**config.mk**
```make
export PLATFORM = asap7
export DESIGN_NAME = rlo_writeback_flat
export DESIGN_NICKNAME = d
export VERILOG_FILES = /design/src/rtl/rlo_writeback_pkg.sv /design/src/rtl/rlo_writeback_if.sv /design/src/rtl/rlo_wb_bitmerge.sv /design/src/rtl/rlo_writeback.sv /design/src/flat_wrapper.sv
export SDC_FILE = /design/constraint.sdc
export NUM_CORES = 1
export LEC_CHECK = 0
export ABC_AREA = 1
export BUFFER_PORTS_ARGS = -buffer_cell BUFx2_ASAP7_75t_R
export CAP_MARGIN = 20
export CORE_MARGIN = 1
export CORE_UTILIZATION = 30
export CORNER = TC
export DETAILED_ROUTE_END_ITERATION = 12
export GPL_ROUTABILITY_DRIVEN = 0
export PLACE_DENSITY = 0.57
export SLEW_MARGIN = 20
export SYNTH_ARGS = -nofsm -noshare
export SYNTH_HDL_FRONTEND = slang
export SYNTH_SLANG_ARGS = --single-unit
```
**constraint.sdc**
```tcl
# times in ps, capacitances in fF
create_clock -name CLK -period 520 [get_ports CLK]
set_clock_uncertainty 20 [all_clocks]
set_input_delay 52 -clock CLK [delete_from_list [all_inputs] [get_ports CLK]]
set_output_delay 52 -clock CLK [all_outputs]
set_load 3 [all_outputs]
```
**src/rtl/rlo_writeback_pkg.sv**
```systemverilog
// Shared definitions for the RLO write-back block: opcode and destination
// encodings, FSM state encoding, and the per-bit result rule.
package rlo_wb_pkg;

  typedef enum logic [1:0] {
    OP_ASSIGN = 2'b00,
    OP_SET    = 2'b01,
    OP_RESET  = 2'b10,
    OP_NOP    = 2'b11
  } op_t;

  localparam logic DEST_RAM = 1'b0;
  localparam logic DEST_REG = 1'b1;

  typedef enum logic [1:0] {
    ST_IDLE = 2'b00,
    ST_RD   = 2'b01,
    ST_MOD  = 2'b10,
    ST_WR   = 2'b11
  } state_t;

  // A command touches storage only when it can change a bit:
  // assign always, set/reset only when RLO is 1, nop never.
  function automatic logic op_effective(input op_t op, input logic rlo);
    return (op == OP_ASSIGN) || (((op == OP_SET) || (op == OP_RESET)) && rlo);
  endfunction

  // New value of the addressed bit given its old value.
  function automatic logic op_result(input op_t op, input logic rlo, input logic old_bit);
    logic r;
    case (op)
      OP_ASSIGN: r = rlo;
      OP_SET:    r = rlo ? 1'b1 : old_bit;
      OP_RESET:  r = rlo ? 1'b0 : old_bit;
      default:   r = old_bit;
    endcase
    return r;
  endfunction

endpackage

```
**src/rtl/rlo_writeback_if.sv**
```systemverilog
// Command interface of the RLO write-back block.
// Handshake: a command transfers on the rising clock edge where WB_Valid and
// WB_Ready are both high; the master holds all command fields stable while
// WB_Valid is high and not yet accepted. WB_Done is a one-cycle completion
// pulse from the slave and needs no acknowledge.
interface rlo_writeback_if
  import rlo_wb_pkg::*;
#(
  parameter int ADDR_W = 13
);
  logic              WB_Valid;
  logic              WB_Ready;
  op_t               WB_OPCode;
  logic              WB_Dest;
  logic [ADDR_W-1:0] WB_Addr;
  logic              WB_RLO;
  logic              WB_Done;

  modport master (
    output WB_Valid, WB_OPCode, WB_Dest, WB_Addr, WB_RLO,
    input  WB_Ready, WB_Done
  );

  modport slave (
    input  WB_Valid, WB_OPCode, WB_Dest, WB_Addr, WB_RLO,
    output WB_Ready, WB_Done
  );
endinterface

```
**src/rtl/rlo_wb_bitmerge.sv**
```systemverilog
// Combinational single-bit merge: returns the word with only bit[idx]
// replaced by the opcode's result. Used for both the RAM byte and the
// register file.
module rlo_wb_bitmerge
  import rlo_wb_pkg::*;
#(
  parameter int W  = 8,
  parameter int IW = $clog2(W)
) (
  input  logic [W-1:0]  i_word,
  input  logic [IW-1:0] i_idx,
  input  op_t           i_op,
  input  logic          i_rlo,
  output logic [W-1:0]  o_word
);

  // Copy the word, then overwrite only the addressed bit.
  always_comb begin
    o_word         = i_word;
    o_word[i_idx]  = op_result(i_op, i_rlo, i_word[i_idx]);
  end

endmodule

```
**src/rtl/rlo_writeback.sv**
```systemverilog
// RLO write-back: commits one bit-write command either to byte-wide data RAM
// (read-modify-write, 4-cycle throughput) or to the internal bit register file.
// Optional feature macro: RLO_WB_FWD_EN adds a forwarding port that exposes
// the bit being written while a RAM read-modify-write is in flight.
module rlo_writeback
  import rlo_wb_pkg::*;
#(
  parameter int ADDR_W = 13,
  parameter int DATA_W = 8,
  parameter int REG_N  = 8
) (
  input  logic                CLK,
  input  logic                RST_n,
  rlo_writeback_if.slave      wb,
  output logic [ADDR_W-4:0]   RAM_Addr,
  output logic                RAM_RdEn,
  input  logic [DATA_W-1:0]   RAM_RdData,
  output logic                RAM_WrEn,
  output logic [DATA_W-1:0]   RAM_WrData,
  output logic [REG_N-1:0]    WB_Register,
`ifdef RLO_WB_FWD_EN
  output logic                WB_FwdValid,
  output logic [ADDR_W-1:0]   WB_FwdAddr,
  output logic                WB_FwdBit,
`endif
  output state_t              o_dbg_state
);

  localparam int BYTE_W = ADDR_W - 3;
  localparam int REG_IW = $clog2(REG_N);

  state_t              r_state;
  logic                r_ready;
  logic                r_done;
  logic                r_rd_en;
  logic                r_wr_en;
  logic [BYTE_W-1:0]   r_ram_addr;
  logic [DATA_W-1:0]   r_wr_data;
  logic [REG_N-1:0]    r_reg;
  op_t                 r_op;
  logic                r_rlo;
  logic [2:0]          r_idx;
`ifdef RLO_WB_FWD_EN
  logic                r_fwd_valid;
  logic [ADDR_W-1:0]   r_fwd_addr;
  logic                r_fwd_bit;
`endif

  logic                w_accept;
  logic                w_eff;
  logic                w_ram_cmd;
  logic                w_reg_cmd;
  logic [DATA_W-1:0]   w_ram_merged;
  logic [REG_N-1:0]    w_reg_merged;

  // Ready is only ever high in IDLE, so accept implies IDLE.
  assign w_accept  = wb.WB_Valid & r_ready;
  assign w_eff     = op_effective(wb.WB_OPCode, wb.WB_RLO);
  assign w_ram_cmd = w_eff & (wb.WB_Dest == DEST_RAM);
  assign w_reg_cmd = w_eff & (wb.WB_Dest == DEST_REG);

  // RAM path merges the read byte with the latched command fields.
  rlo_wb_bitmerge #(.W(DATA_W)) u_ram_merge (
    .i_word (RAM_RdData),
    .i_idx  (r_idx),
    .i_op   (r_op),
    .i_rlo  (r_rlo),
    .o_word (w_ram_merged)
  );

  // Register path merges at acceptance using the live command fields.
  rlo_wb_bitmerge #(.W(REG_N)) u_reg_merge (
    .i_word (r_reg),
    .i_idx  (wb.WB_Addr[REG_IW-1:0]),
    .i_op   (wb.WB_OPCode),
    .i_rlo  (wb.WB_RLO),
    .o_word (w_reg_merged)
  );

  // Control FSM with all outputs registered; RAM commands walk RD -> MOD -> WR.
  always_ff @(posedge CLK or negedge RST_n) begin
    if (!RST_n) begin
      r_state    <= ST_IDLE;
      r_ready    <= 1'b1;
      r_done     <= 1'b0;
      r_rd_en    <= 1'b0;
      r_wr_en    <= 1'b0;
      r_ram_addr <= '0;
      r_wr_data  <= '0;
      r_reg      <= '0;
      r_op       <= OP_NOP;
      r_rlo      <= 1'b0;
      r_idx      <= '0;
`ifdef RLO_WB_FWD_EN
      r_fwd_valid <= 1'b0;
      r_fwd_addr  <= '0;
      r_fwd_bit   <= 1'b0;
`endif
    end else begin
      case (r_state)
        ST_IDLE: begin
          r_done <= 1'b0;
          if (w_accept) begin
            if (w_ram_cmd) begin
              r_state    <= ST_RD;
              r_ready    <= 1'b0;
              r_rd_en    <= 1'b1;
              r_ram_addr <= wb.WB_Addr[ADDR_W-1:3];
              r_op       <= wb.WB_OPCode;
              r_rlo      <= wb.WB_RLO;
              r_idx      <= wb.WB_Addr[2:0];
`ifdef RLO_WB_FWD_EN
              r_fwd_valid <= 1'b1;
              r_fwd_addr  <= wb.WB_Addr;
              // Effective set/reset already fix the bit; assign carries RLO.
              r_fwd_bit   <= op_result(wb.WB_OPCode, wb.WB_RLO, 1'b0);
`endif
            end else begin
              // Register writes and no-ops complete in place.
              r_done <= 1'b1;
              if (w_reg_cmd) begin
                r_reg <= w_reg_merged;
              end
            end
          end
        end
        ST_RD: begin
          r_rd_en <= 1'b0;
          r_state <= ST_MOD;
        end
        ST_MOD: begin
          r_wr_data <= w_ram_merged;
          r_wr_en   <= 1'b1;
          r_done    <= 1'b1;
          r_state   <= ST_WR;
        end
        ST_WR: begin
          r_wr_en <= 1'b0;
          r_done  <= 1'b0;
          r_ready <= 1'b1;
          r_state <= ST_IDLE;
`ifdef RLO_WB_FWD_EN
          r_fwd_valid <= 1'b0;
          r_fwd_addr  <= '0;
          r_fwd_bit   <= 1'b0;
`endif
        end
        default: begin
          r_state <= ST_IDLE;
          r_ready <= 1'b1;
          r_done  <= 1'b0;
          r_rd_en <= 1'b0;
          r_wr_en <= 1'b0;
        end
      endcase
    end
  end

  assign wb.WB_Ready = r_ready;
  assign wb.WB_Done  = r_done;
  assign RAM_Addr    = r_ram_addr;
  assign RAM_RdEn    = r_rd_en;
  assign RAM_WrEn    = r_wr_en;
  assign RAM_WrData  = r_wr_data;
  assign WB_Register = r_reg;
  assign o_dbg_state = r_state;
`ifdef RLO_WB_FWD_EN
  assign WB_FwdValid = r_fwd_valid;
  assign WB_FwdAddr  = r_fwd_addr;
  assign WB_FwdBit   = r_fwd_bit;
`endif

endmodule

```
**src/flat_wrapper.sv**
```systemverilog
// flat-port wrapper written by rule: the top's interface ports become plain ports
module rlo_writeback_flat import rlo_wb_pkg::*;
#(
  parameter int ADDR_W = 13,
  parameter int DATA_W = 8,
  parameter int REG_N  = 8
)
  (CLK, RST_n, RAM_Addr, RAM_RdEn, RAM_RdData, RAM_WrEn, RAM_WrData, WB_Register, o_dbg_state, wb_WB_Valid, wb_WB_OPCode, wb_WB_Dest, wb_WB_Addr, wb_WB_RLO, wb_WB_Ready, wb_WB_Done);
  rlo_writeback_if #(.ADDR_W(ADDR_W)) wb_i ();
  input  logic CLK;
  input  logic RST_n;
  output logic [ADDR_W-4:0] RAM_Addr;
  output logic RAM_RdEn;
  input  logic [DATA_W-1:0] RAM_RdData;
  output logic RAM_WrEn;
  output logic [DATA_W-1:0] RAM_WrData;
  output logic [REG_N-1:0] WB_Register;
  output state_t o_dbg_state;
  input wire logic [$bits(wb_i.WB_Valid)-1:0] wb_WB_Valid;
  input wire logic [$bits(wb_i.WB_OPCode)-1:0] wb_WB_OPCode;
  input wire logic [$bits(wb_i.WB_Dest)-1:0] wb_WB_Dest;
  input wire logic [$bits(wb_i.WB_Addr)-1:0] wb_WB_Addr;
  input wire logic [$bits(wb_i.WB_RLO)-1:0] wb_WB_RLO;
  output wire logic [$bits(wb_i.WB_Ready)-1:0] wb_WB_Ready;
  output wire logic [$bits(wb_i.WB_Done)-1:0] wb_WB_Done;
  assign wb_i.WB_Valid = wb_WB_Valid;
  assign wb_i.WB_OPCode = wb_WB_OPCode;
  assign wb_i.WB_Dest = wb_WB_Dest;
  assign wb_i.WB_Addr = wb_WB_Addr;
  assign wb_i.WB_RLO = wb_WB_RLO;
  assign wb_WB_Ready = wb_i.WB_Ready;
  assign wb_WB_Done = wb_i.WB_Done;
  rlo_writeback #(.ADDR_W(ADDR_W), .DATA_W(DATA_W), .REG_N(REG_N)) u_core (.CLK(CLK), .RST_n(RST_n), .wb(wb_i), .RAM_Addr(RAM_Addr), .RAM_RdEn(RAM_RdEn), .RAM_RdData(RAM_RdData), .RAM_WrEn(RAM_WrEn), .RAM_WrData(RAM_WrData), .WB_Register(WB_Register), .o_dbg_state(o_dbg_state));
endmodule
```
After elaboration in Yosys (flattened, before gate mapping)
Cells that the tools add are included.
{"block": "word_totals", "regBits": 38, "input_bits": 28, "output_inout_bits": 32}
{"block": "op_classes", "n_lt_le_gt_ge": 4, "n_eq_ne": 9, "mux": 29, "n_bitwise": 5, "reduce_logical": 17}
{"op": "$bwmux W8", "count": 2}
{"op": "$mux W1", "count": 14}
{"op": "$pmux W1 S3", "count": 3}
{"op": "$reduce_and A3 Y1", "count": 3}
{"op": "$eq A2 B2 Y1 const B", "count": 4}
{"op": "$lt A3 B4 Y1 const B", "count": 2}
{"op": "$pmux W2 S4", "count": 1}
{"op": "$bmux W1 S3", "count": 2}
{"op": "$demux W1 S3", "count": 2}
{"op": "$eq A2 B1 Y1 const B", "count": 3}
{"op": "$ge A3 B1 Y1 const B", "count": 2}
{"op": "$logic_not A2 Y1", "count": 3}
{"op": "$pmux W1 S2", "count": 3}
{"op": "$reduce_bool A2 Y1", "count": 3}
{"op": "$mux W2", "count": 2}
{"op": "$ne A2 B1 Y1 const B", "count": 2}
{"op": "$reduce_and A4 Y1", "count": 1}
{"op": "$and A1 B1 Y1", "count": 3}
{"op": "$logic_and A1 B1 Y1", "count": 3}
{"op": "$reduce_bool A3 Y1", "count": 1}
{"op": "$logic_or A1 B1 Y1", "count": 2}
{"op": "$not A1 Y1", "count": 2}
{"op": "$reduce_and A2 Y1", "count": 1}

Longest topological paths before layout
Gate-level depths: netlist of run 1.
{"block": "depth", "depth_word": 8, "ltp_mapped": 9, "ltp_nobuf": 8}

Cells and area by module
Synthesis of run 1 repeated with hierarchy kept, for this count alone.
{"block": "unflattened", "cells_unflattened": 289, "area_unflattened_um2": 38.535}
{"module": "rlo_writeback", "n_inst": 1, "cells_per_inst": 193, "area_each_um2": 29.262, "seq_area_each_um2": 14.405}
{"module": "rlo_wb_bitmerge", "n_inst": 2, "cells_per_inst": 48, "area_each_um2": 4.636, "seq_area_each_um2": 0.000}

Worst setup path after synthesis of run 1
Ideal clock, no wire load.
{"block": "synth_path", "path_type": "reg2reg", "startpoint": "register u_core.r_state[1], in the netlist u_core.o_dbg_state[1]", "endpoint": "register u_core.r_reg[0], in the netlist u_core.WB_Register[0]", "setup_ps": 28.6, "arrival_time_ps": 221.2, "setup_slack_ps": 250.2, "stages_incl_launch_ff": 9, "n_path_buf": 1, "path_cell_list": "DFFASRHQNx1 > BUFx6f > NAND2x1 > NOR2x2 > NAND2x2 > NOR3x1 > NAND2x1 > NAND2x1 > OAI21x1"}
{"block": "synth_between", "elab_chain_cells": 2}
{"item": "start: declaration", "line_no": "rlo_writeback.sv:32", "text": "state_t r_state;"}
{"item": "start signal: assignment", "line_no": "rlo_writeback.sv:83", "text": "r_state <= ST_IDLE;"}
{"item": "start signal: assignment", "line_no": "rlo_writeback.sv:105", "text": "r_state <= ST_RD;"}
{"item": "start signal: assignment", "line_no": "rlo_writeback.sv:129", "text": "r_state <= ST_MOD;"}
{"item": "$logic_not A2 Y1", "line_no": "rlo_writeback.sv:100", "text": "case (r_state)"}
{"item": "$reduce_and A4 Y1 (no line)"}
{"item": "end signal: assignment", "line_no": "rlo_writeback.sv:122", "text": "r_reg <= w_reg_merged;"}
{"item": "end: declaration", "line_no": "rlo_writeback.sv:39", "text": "logic [REG_N-1:0] r_reg;"}
Every way passes these cells.
A chain may end at the register's enable or synchronous reset.

Final worst setup path of run 1
{"block": "layout_path", "startpoint": "register u_core.r_state[0], in the netlist u_core.o_dbg_state[0]", "endpoint": "register u_core.r_reg[5], in the netlist u_core.WB_Register[5]"}
The elaborated chain is that of the path after synthesis.

==> results of run 1 <==
-- flip-flops by register name, indices dropped and copies added, names as in the netlist --
register and count:
u_core.wb.WB_Done 1, u_core.RAM_Addr 10, u_core.RAM_WrEn 1, u_core.RAM_WrData 8, u_core.r_op 2, u_core.WB_Register 8, u_core.o_dbg_state 2, u_core.RAM_RdEn 1
u_core.r_rlo 1, u_core.r_idx 3, u_core.wb.WB_Ready 1
-- power by group through the flow --
stage,sequential [µW],combinational (µW),clock (µW)
global route,52.2,16.4,58.8
CTS,52.2,14.9,56.6
global placement,54.3,14.8,0
finish,52.2,15.3,54.7
detailed placement,54.3,14.7,0
floorplan,54.3,8.84,0
-- cells by family after synthesis --
kind of cell,Yosys count,share of synthesized area (%)
and+or+nand+nor,89,26.1
other,1,0.129
AOI/OAI and AO/OA,68,20.2
DFF,38,42.6
buffers and inverters,66,11.0
-- layout make-up --
cell class	count	area share, %
clock buffer	7	1.77
tap	78	5.42
tie	38	3.96
timing repair buffer	64	11.1
sequential	38	34.3
inverter	55	6.01
multi-input combinational	157	37.2
clock inverter	1	0.208
-- cell usage in the layout (no fill, tap or decap), types with 4 or more instances in the layout --
cell type	count
BUFx2	69
INVx1	49
DFFASRHQNx1	38
TIEHIx1	38
AO21x1	35
NAND2x1	31
OAI21x1	19
NOR2x1	18
AND3x1	15
NOR3x1	10
OR3x1	8
AOI21x1	7
OA21x2	5
INVx2	4
-- through the flow --
stage               instances  hold WS, ps  setup WS (ps)
CTS                       434        0.405            173
global placement          425         48.9            183
floorplan                 299         5.33            250
global route              438         1.19            157
finish                    438         2.25            172
detailed placement        425         48.8            179
-- worst max path at each step --
stage,from,end,cells past startpoint
4_1_cts,u_core.o_dbg_state[0],u_core.WB_Register[6],7
2_1_floorplan,u_core.o_dbg_state[1],u_core.WB_Register[0],8
5_1_grt,u_core.o_dbg_state[0],u_core.WB_Register[5],7
6_report,u_core.o_dbg_state[0],u_core.WB_Register[5],7
3_5_place_dp,u_core.o_dbg_state[0],u_core.WB_Register[6],7
3_3_place_gp,u_core.o_dbg_state[0],u_core.WB_Register[0],7
-- synthesized netlist by cell type --
cell type,count
AND2x2,2
AND2x4,1
AND3x1,15
AO21x1,35
AO21x2,1
AO32x1,1
AOI21x1,7
BUFx2,5
BUFx3,1
BUFx6f,5
DFFASRHQNx1,38
INVx1,49
INVx2,4
INVx3,2
NAND2x1,31
NAND2x2,1
NOR2x1,18
NOR2x2,3
NOR3x1,10
OA21x2,5
OAI21x1,19
OR3x1,8
TIEHIx1,1
-- per-layer routing --
metal	GRT usage, %	share of wire [%]
M7	0	0
M6	0	0
M5	1.40	2.9
M4	2.22	7.5
M3	10.6	48
M2	10.9	42
-- critical path: stages, from the launching register on --
cell	delay [ps]
DFFASRHQNx1	107
NAND2x1	44
NOR2x2	43
NAND2x2	26
NOR3x1	30
NAND2x1	28
NAND2x1	15
OAI21x1	9
-- repair_timing --
| item | CTS | global route |
|---|---|---|
| endpoints found under the hold margin | 1 | 4 |
| hold buffers | 1 | 4 |
| resized for setup | 0 | 0 |
==> results.toml, run 1 <==
[cells_and_area]
area_growth_syn_to_layout_pct = 24.3
utilization_pct = 37.7
num-fill-cells = 624
multi_input_area_um2 = 15.6
nNetsFinal = 387
drive_gt1_share_pct = 25.3
regArea_um2 = 14.4
finalInstanceArea_um2 = 42.0
diodes = 0

[critical_path]
crit_arrival_ps = 362
reg2reg_slack_ps = 172
start_kind = "register"
critical_path_required_ps = 534
r2r_end = "u_core.WB_Register[5]"
reg2reg_depth = 7
critPathCaptureType = "register"
worstSetupPathType = "reg2reg"
r2r-start = "u_core.o_dbg_state[0]"
cp_max_fo = 17

[global_route]
grt_pass1_wl_um = 1080
first_global_vias = 2392
gr-total-overflow = 0
grt_max_degree = 39
track_usage_pct = 5.13

[timing]
hold_viol_final = 0
finalMaxSlewViolations = 0
final.setup.tns_ps = 0
finalCritPeriodShare_pct = 66.8
slew_headroom_pct = 46.8
layout_min_cycle_time_ps = 348
grt_setup_unrepaired = "no"
tightest_slew_ps = 170
finalSetupViolCount = 0
max_freq_mhz = 2880

[logic_synthesis]
synth_top_area_share_pct = 42.6
ys_ff_latch = 38
synth_top_cell_by_area = "DFFASRHQNx1"
seq_area_frac_synth_pct = 42.6
synth_warnings = 1
synthCells = 262
netlist_area_um2 = 33.8
avgSynthCellArea_um2 = 0.129
synth_cell_types = 23
synthTopCellsByArea = "DFFASRHQNx1 43%, AO21x1 9.1%, NAND2x1 8.0%"

[floorplan]
pin_count = 60
die_w_um = 12.6
die_y_um = 12.6
core_um2 = 111
die_area_um2 = 159
num_rows = 39
initial_core_util_pct = 30.3

[route]
routedWlPerCell_um = 1.49
routed_wirelength_um = 652
m2Wirelength_um = 271
drcViolationCount = 0
via_count = 2418
m3_length_um = 312
drt_iter0_drc = 32
m4_length_um = 49
drtAntennaViolNets = 0
drtPass1Iterations = 3
vias_per_cell = 5.52

[placed_design]
dpl_cell_area_um2 = 40.8
dp_hpwl_um = 518
port_buffers = 59

[clocking]
cts_tree = "done"
cts_sinks = 38
clk_pin_slew_ps = 39
clk_latency_ps = 55
cts_buffers = 5
cts_root_buf = "BUFx2"
htree_levels = 2
post-cts-setup-buffers = 0
ctsLongestPathBuffers = 2

[power]
p_leak_uw = 0.0328
powerDensity_nw_per_um2 = 2910
clkPwrFrac_pct = 44.8
power.share.combinational_pct = 12.5
power.internal_uw = 81.9
ir_drop_mv = 0.844
share_seq_of_total_power_pct = 42.7
switching_share_pct = 33.0
p_total_uw = 122
p_sw_uw = 40.3

[run_status]
status = "completed"

[hold_path]
hp-class = "in2async"

[run]
drv_cap = 0
(Power assumes the default switching activity.)
==> run 2: changes to the inputs <==
Settings changed: ABC_AREA 1 to 0.
Clock period 520 ps to 322 ps, I/O delays scaled along.
==> results.toml, run 2 <==
[placed_design]
port_buffers = 59
dp_hpwl_um = 478
post-place-ws_ps = 39.2

[logic_synthesis]
ys_top_cells_by_count = "43 x INVx1, 40 x OA21x2, 38 x DFFASRHQNx1"
synth-async-reset-ratio_pct = 100
ys_ff_latch = 38
synth_comb_area_leader = "simple AND/OR/NAND/NOR gates"
synth_warnings = 1
netlist_area_um2 = 31.4
seq_area_frac_synth_pct = 45.9
synth_fa_ha_area_share_pct = 0.836
yosysMostFrequentCell = "INVx1"
synth-simple-area-share_pct = 21.7
synthCells = 233
synth_top_cell_by_area = "DFFASRHQNx1"
synth_xor_area_share_pct = 0.511
synth_compound_area_share_pct = 21.2
synthTopCellsByArea = "DFFASRHQNx1 46%, OA21x2 13%, NAND2x1 8.9%"
avgSynthCellArea_um2 = 0.135
synth_top_area_share_pct = 45.9
synth_cell_types = 27
synth_flop_cell = "DFFASRHQNx1"

[cells_and_area]
regArea_um2 = 14.4
multi_input_area_um2 = 13.9
largest_reg_flops = 10
diodes = 0
final_cell_mix = "103 x BUFx2, 43 x INVx1, 40 x OA21x2, 38 x DFFASRHQNx1, 38 x TIEHIx1"
nNetsFinal = 399
drive_gt1_share_pct = 46.1
area_growth_syn_to_layout_pct = 35.0
mostFrequentLayoutCell = "BUFx2"
num-fill-cells = 588

[timing]
worst_slack_ps = 33.1
tightest_slew_ps = 141
grt_setup_unrepaired = "no"
finalSetupViolCount = 0
slew_headroom_pct = 56.0
max_freq_mhz = 3460
layout_min_cycle_time_ps = 289
hold_viol_final = 0
final.setup.tns_ps = 0
finalCritPeriodShare_pct = 89.7
finalMaxSlewViolations = 0

[critical_path]
worstSetupPathType = "reg2reg"
critical_path_required_ps = 337
critPathCaptureType = "register"
cp_max_fo = 30
crit_arrival_ps = 304
start_kind = "register"

[global_route]
gr-total-overflow = 0
first_global_vias = 2360
track_usage_pct = 5.58
grt_pass1_wl_um = 1100
grt_max_degree = 31

[route]
routedWlPerCell_um = 1.44
drt_iter0_drc = 44
drtAntennaViolNets = 0
vias_per_cell = 5.41
drcViolationCount = 0
drtPass1Iterations = 3
routed_wirelength_um = 642
via_count = 2406

[floorplan]
initial_core_util_pct = 31.0
die_w_um = 12.2
core_um2 = 101
die_y_um = 12.2
die_area_um2 = 150
num_rows = 37
pin_count = 60

[power]
powerDensity_nw_per_um2 = 18800
p_leak_uw = 0.0291
ir_drop_mv = 4.23

[clocking]
htree_levels = 2
cts_buffers = 5
clk_pin_slew_ps = 33
cts_tree = "done"
ctsLongestPathBuffers = 2
clk_latency_ps = 52
post-cts-setup-buffers = 0
cts_sinks = 38
cts_root_buf = "BUFx2"

[hold_path]
hp-class = "in2reg"

[run_status]
status = "completed"

[run]
drv_cap = 0
-- run 2: layout make-up --
cell class | instances | share of cell area, %
tap | 74 | 5.09
timing repair buffer | 104 | 18.2
sequential | 38 | 34.0
clock buffer | 7 | 1.20
inverter | 46 | 4.85
tie | 38 | 3.92
multi-input combinational | 138 | 32.8
-- run 2: stage by stage --
step	util [%]	power (µW)	hold WS (ps)	std cells	cell area (µm²)
floorplan	-	635	-14.5	270	33.0
finish	41.8	797	4.64	445	42.4
global route	41.8	836	0.825	445	42.4
global placement	38.6	732	37.2	401	39.2
detailed placement	38.6	733	37.5	401	39.2
CTS	41.7	805	1.82	444	42.3
-- run 2: power by group --
group | switching [µW] | internal, µW | total, µW | leakage (µW)
sequential | 46.2 | 234 | 280 | 0.00696
clock | 43.3 | 22.0 | 65.3 | 0.000477
combinational | 227 | 225 | 452 | 0.0217
total | 317 | 480 | 797 | 0.0291
-- run 2: cells by family after synthesis --
group	after synthesis
buf+inv	56
other cells	1
xor+xnor	1
fa+ha+maj	2
flops	38
compound gates	63
simple gates	72
-- run 2: final timing paths --
kind	cells past startpoint	slack, ps	end	startpoint
max reg2reg	4	33	u_core.RAM_Addr[3]	u_core.o_dbg_state[0]
min	3	5	u_core.r_idx[2]	wb_WB_Addr[2]
max in group asynchronous	5	214	u_core.RAM_Addr[1]	RST_n
max	4	33	u_core.RAM_Addr[3]	u_core.o_dbg_state[0]
min reg2reg	1	40	u_core.WB_Register[4]	u_core.WB_Register[4]
min in group asynchronous	5	17	u_core.wb.WB_Ready	RST_n
-- run 2: what timing repair did --
action	4_1_cts	5_1_grt
endpoints found under the hold margin	44	1
hold buffers	36	1
gates resized for setup	0	0
-- run 2: critical path, stage by stage, from the launching register on --
cell and delay (ps):
DFFASRHQNx1 86, NAND2x1 18, OR3x2 80, NAND2x1 28, OA21x2 26
-- run 2: metal layers --
metal	wire (µm)	up-vias	track usage, %
M1	-	982	-
M2	276	1285	12.9
M3	290	105	10.4
M4	45	34	2.27
M5	30	0	1.96
M6	0	0	0
M7	0	-	0
==> run 3: changes to the inputs <==
Settings changed: SYNTH_HIERARCHICAL set to 1, SYNTH_MINIMUM_KEEP_SIZE set to 0.
==> results.toml, run 3 <==
[run_status]
status = "completed"

[timing]
layout_min_cycle_time_ps = 279
finalSetupViolCount = 0
grt_setup_unrepaired = "no"
tightest_slew_ps = 102
max_freq_mhz = 3580
finalMaxSlewViolations = 0
hold_viol_final = 0
finalCritPeriodShare_pct = 86.6
final.setup.tns_ps = 0
slew_headroom_pct = 68.1
worst_slack_ps = 43.1

[clocking]
cts_buffers = 5
post-cts-setup-buffers = 0
ctsLongestPathBuffers = 2
post_cts_resized = 0
ctsHoldBuffers = 23
clk_pin_slew_ps = 26
cts_tree = "done"
clk_latency_ps = 57
cts_sinks = 38
cts_root_buf = "BUFx4"
htree_levels = 2

[global_route]
gr-total-overflow = 0
track_usage_pct = 5.88
first_global_vias = 2730
grt_max_degree = 23
grt_pass1_wl_um = 1280

[logic_synthesis]
ys_top_cells_by_count = "48 x INVx1, 38 x DFFASRHQNx1, 31 x AO21x1"
netlist_area_um2 = 35.8
synth_warnings = 35
yosysMostFrequentCell = "INVx1"
synth_cell_types = 33
synth_top_area_share_pct = 40.2
synthCells = 273
synth_flop_cell = "DFFASRHQNx1"
synth_top_cell_by_area = "DFFASRHQNx1"
synthTopCellsByArea = "DFFASRHQNx1 40%, AO21x1 7.6%, OA21x2 6.8%"
seq_area_frac_synth_pct = 40.2
avgSynthCellArea_um2 = 0.131
synth-async-reset-ratio_pct = 100
ys_ff_latch = 38

[cells_and_area]
largest_reg_flops = 10
drive_gt1_share_pct = 42.4
finalInstanceArea_um2 = 45.4
nNetsFinal = 421
num-fill-cells = 635
mostFrequentLayoutCell = "BUFx2"
final_cell_mix = "82 x BUFx2, 48 x INVx1, 38 x DFFASRHQNx1, 38 x TIEHIx1, 31 x AO21x1"
fin_cells = 474
diodes = 0
area_growth_syn_to_layout_pct = 26.7

[route]
drtPass1Iterations = 2
drcViolationCount = 0
drtAntennaViolNets = 0
routed_wirelength_um = 780
routedWlPerCell_um = 1.65
drt_iter0_drc = 50
via_count = 2769
vias_per_cell = 5.84

[critical_path]
critical_path_required_ps = 342
cp_max_fo = 17
crit_arrival_ps = 299
start_kind = "register"
worstSetupPathType = "reg2reg"
critPathCaptureType = "register"

[power]
powerDensity_nw_per_um2 = 19100
p_total_uw = 866
ir_drop_mv = 6.98
p_leak_uw = 0.0296

[hold_path]
hp-class = "in2reg"

[floorplan]
pin_count = 60
initial_core_util_pct = 30.5
core_um2 = 117
die_y_um = 12.9
die_w_um = 12.9
die_area_um2 = 167
num_rows = 40

[run]
drv_cap = 0

[placed_design]
dp_hpwl_um = 601
post-place-ws_ps = 43.8
numPlacedInstances = 443
dpl_cell_area_um2 = 42.9
port_buffers = 59
[run 3: per-stage QoR]
step,hold slack [ps],utilization [%]
after global routing,1.41,38.7
after detailed placement,35.7,36.6
after global placement,36.1,36.6
final,1.74,38.7
after floorplan,-14.5,-
after CTS,0.325,38.7
[run 3: logic make-up (layout without fill, tap and decap cells)]
logic type | after synthesis | after routing | synth area share (%)
AO/OA/AOI/OAI | 88 | 88 | 27.4
AND/OR/NAND/NOR | 79 | 79 | 20.2
buffers and inverters | 66 | 150 | 11.6
flip-flops | 38 | 38 | 40.2
adder cells (fa/ha/maj) | 1 | 1 | 0.367
other | 1 | 38 | 0.122
[run 3: worst max-delay path, cell delays in order, from the launching register on]
cell	delay (ps)
DFFASRHQNx1	78
INVx3	16
OR4x1	64
NOR2x2	47
OA21x2	34
[run 3: cell type report]
class	instances	area [µm²]	share of cell area, %
tie	38	1.66	3.66
inverter	53	2.43	5.37
clock inverter	3	0.248	0.546
clock buffer	5	0.510	1.13
multi-input combinational	168	17.2	37.9
timing repair buffer	89	6.59	14.5
sequential	38	14.4	31.8
tap	80	2.33	5.14
[run 3: worst paths after layout]
kind                                            start               endpoint  slack (ps)  cells after the start
min in group asynchronous                       RST_n         u_core/r_op[0]          15                      5
worst min register to register        u_core/RAM_RdEn        u_core/RAM_RdEn          37                      1
max in group asynchronous                       RST_n  u_core/WB_Register[4]         218                      5
worst min-delay path                        wb_WB_RLO           u_core/r_rlo           2                      3
worst max-delay path            u_core/o_dbg_state[0]     u_core/RAM_Addr[8]          43                      4
worst max register to register  u_core/o_dbg_state[0]     u_core/RAM_Addr[8]          43                      4
[run 3: power by group]
part           internal (µW)  total (µW)  switching (µW)
sequential               243         285            41.6
clock                   32.4        83.8            51.4
combinational            232         497             265
total                    508         866             358
[run 3: per-layer routing]
layer / global-route usage, % / vias to the layer above / routed length [µm]
M7: 0 / - / 0
M6: 0 / 0 / 0
M5: 1.89 / 0 / 32
M4: 1.92 / 41 / 53
M3: 12.1 / 114 / 388
M2: 12.8 / 1501 / 306
M1: - / 1113 / -
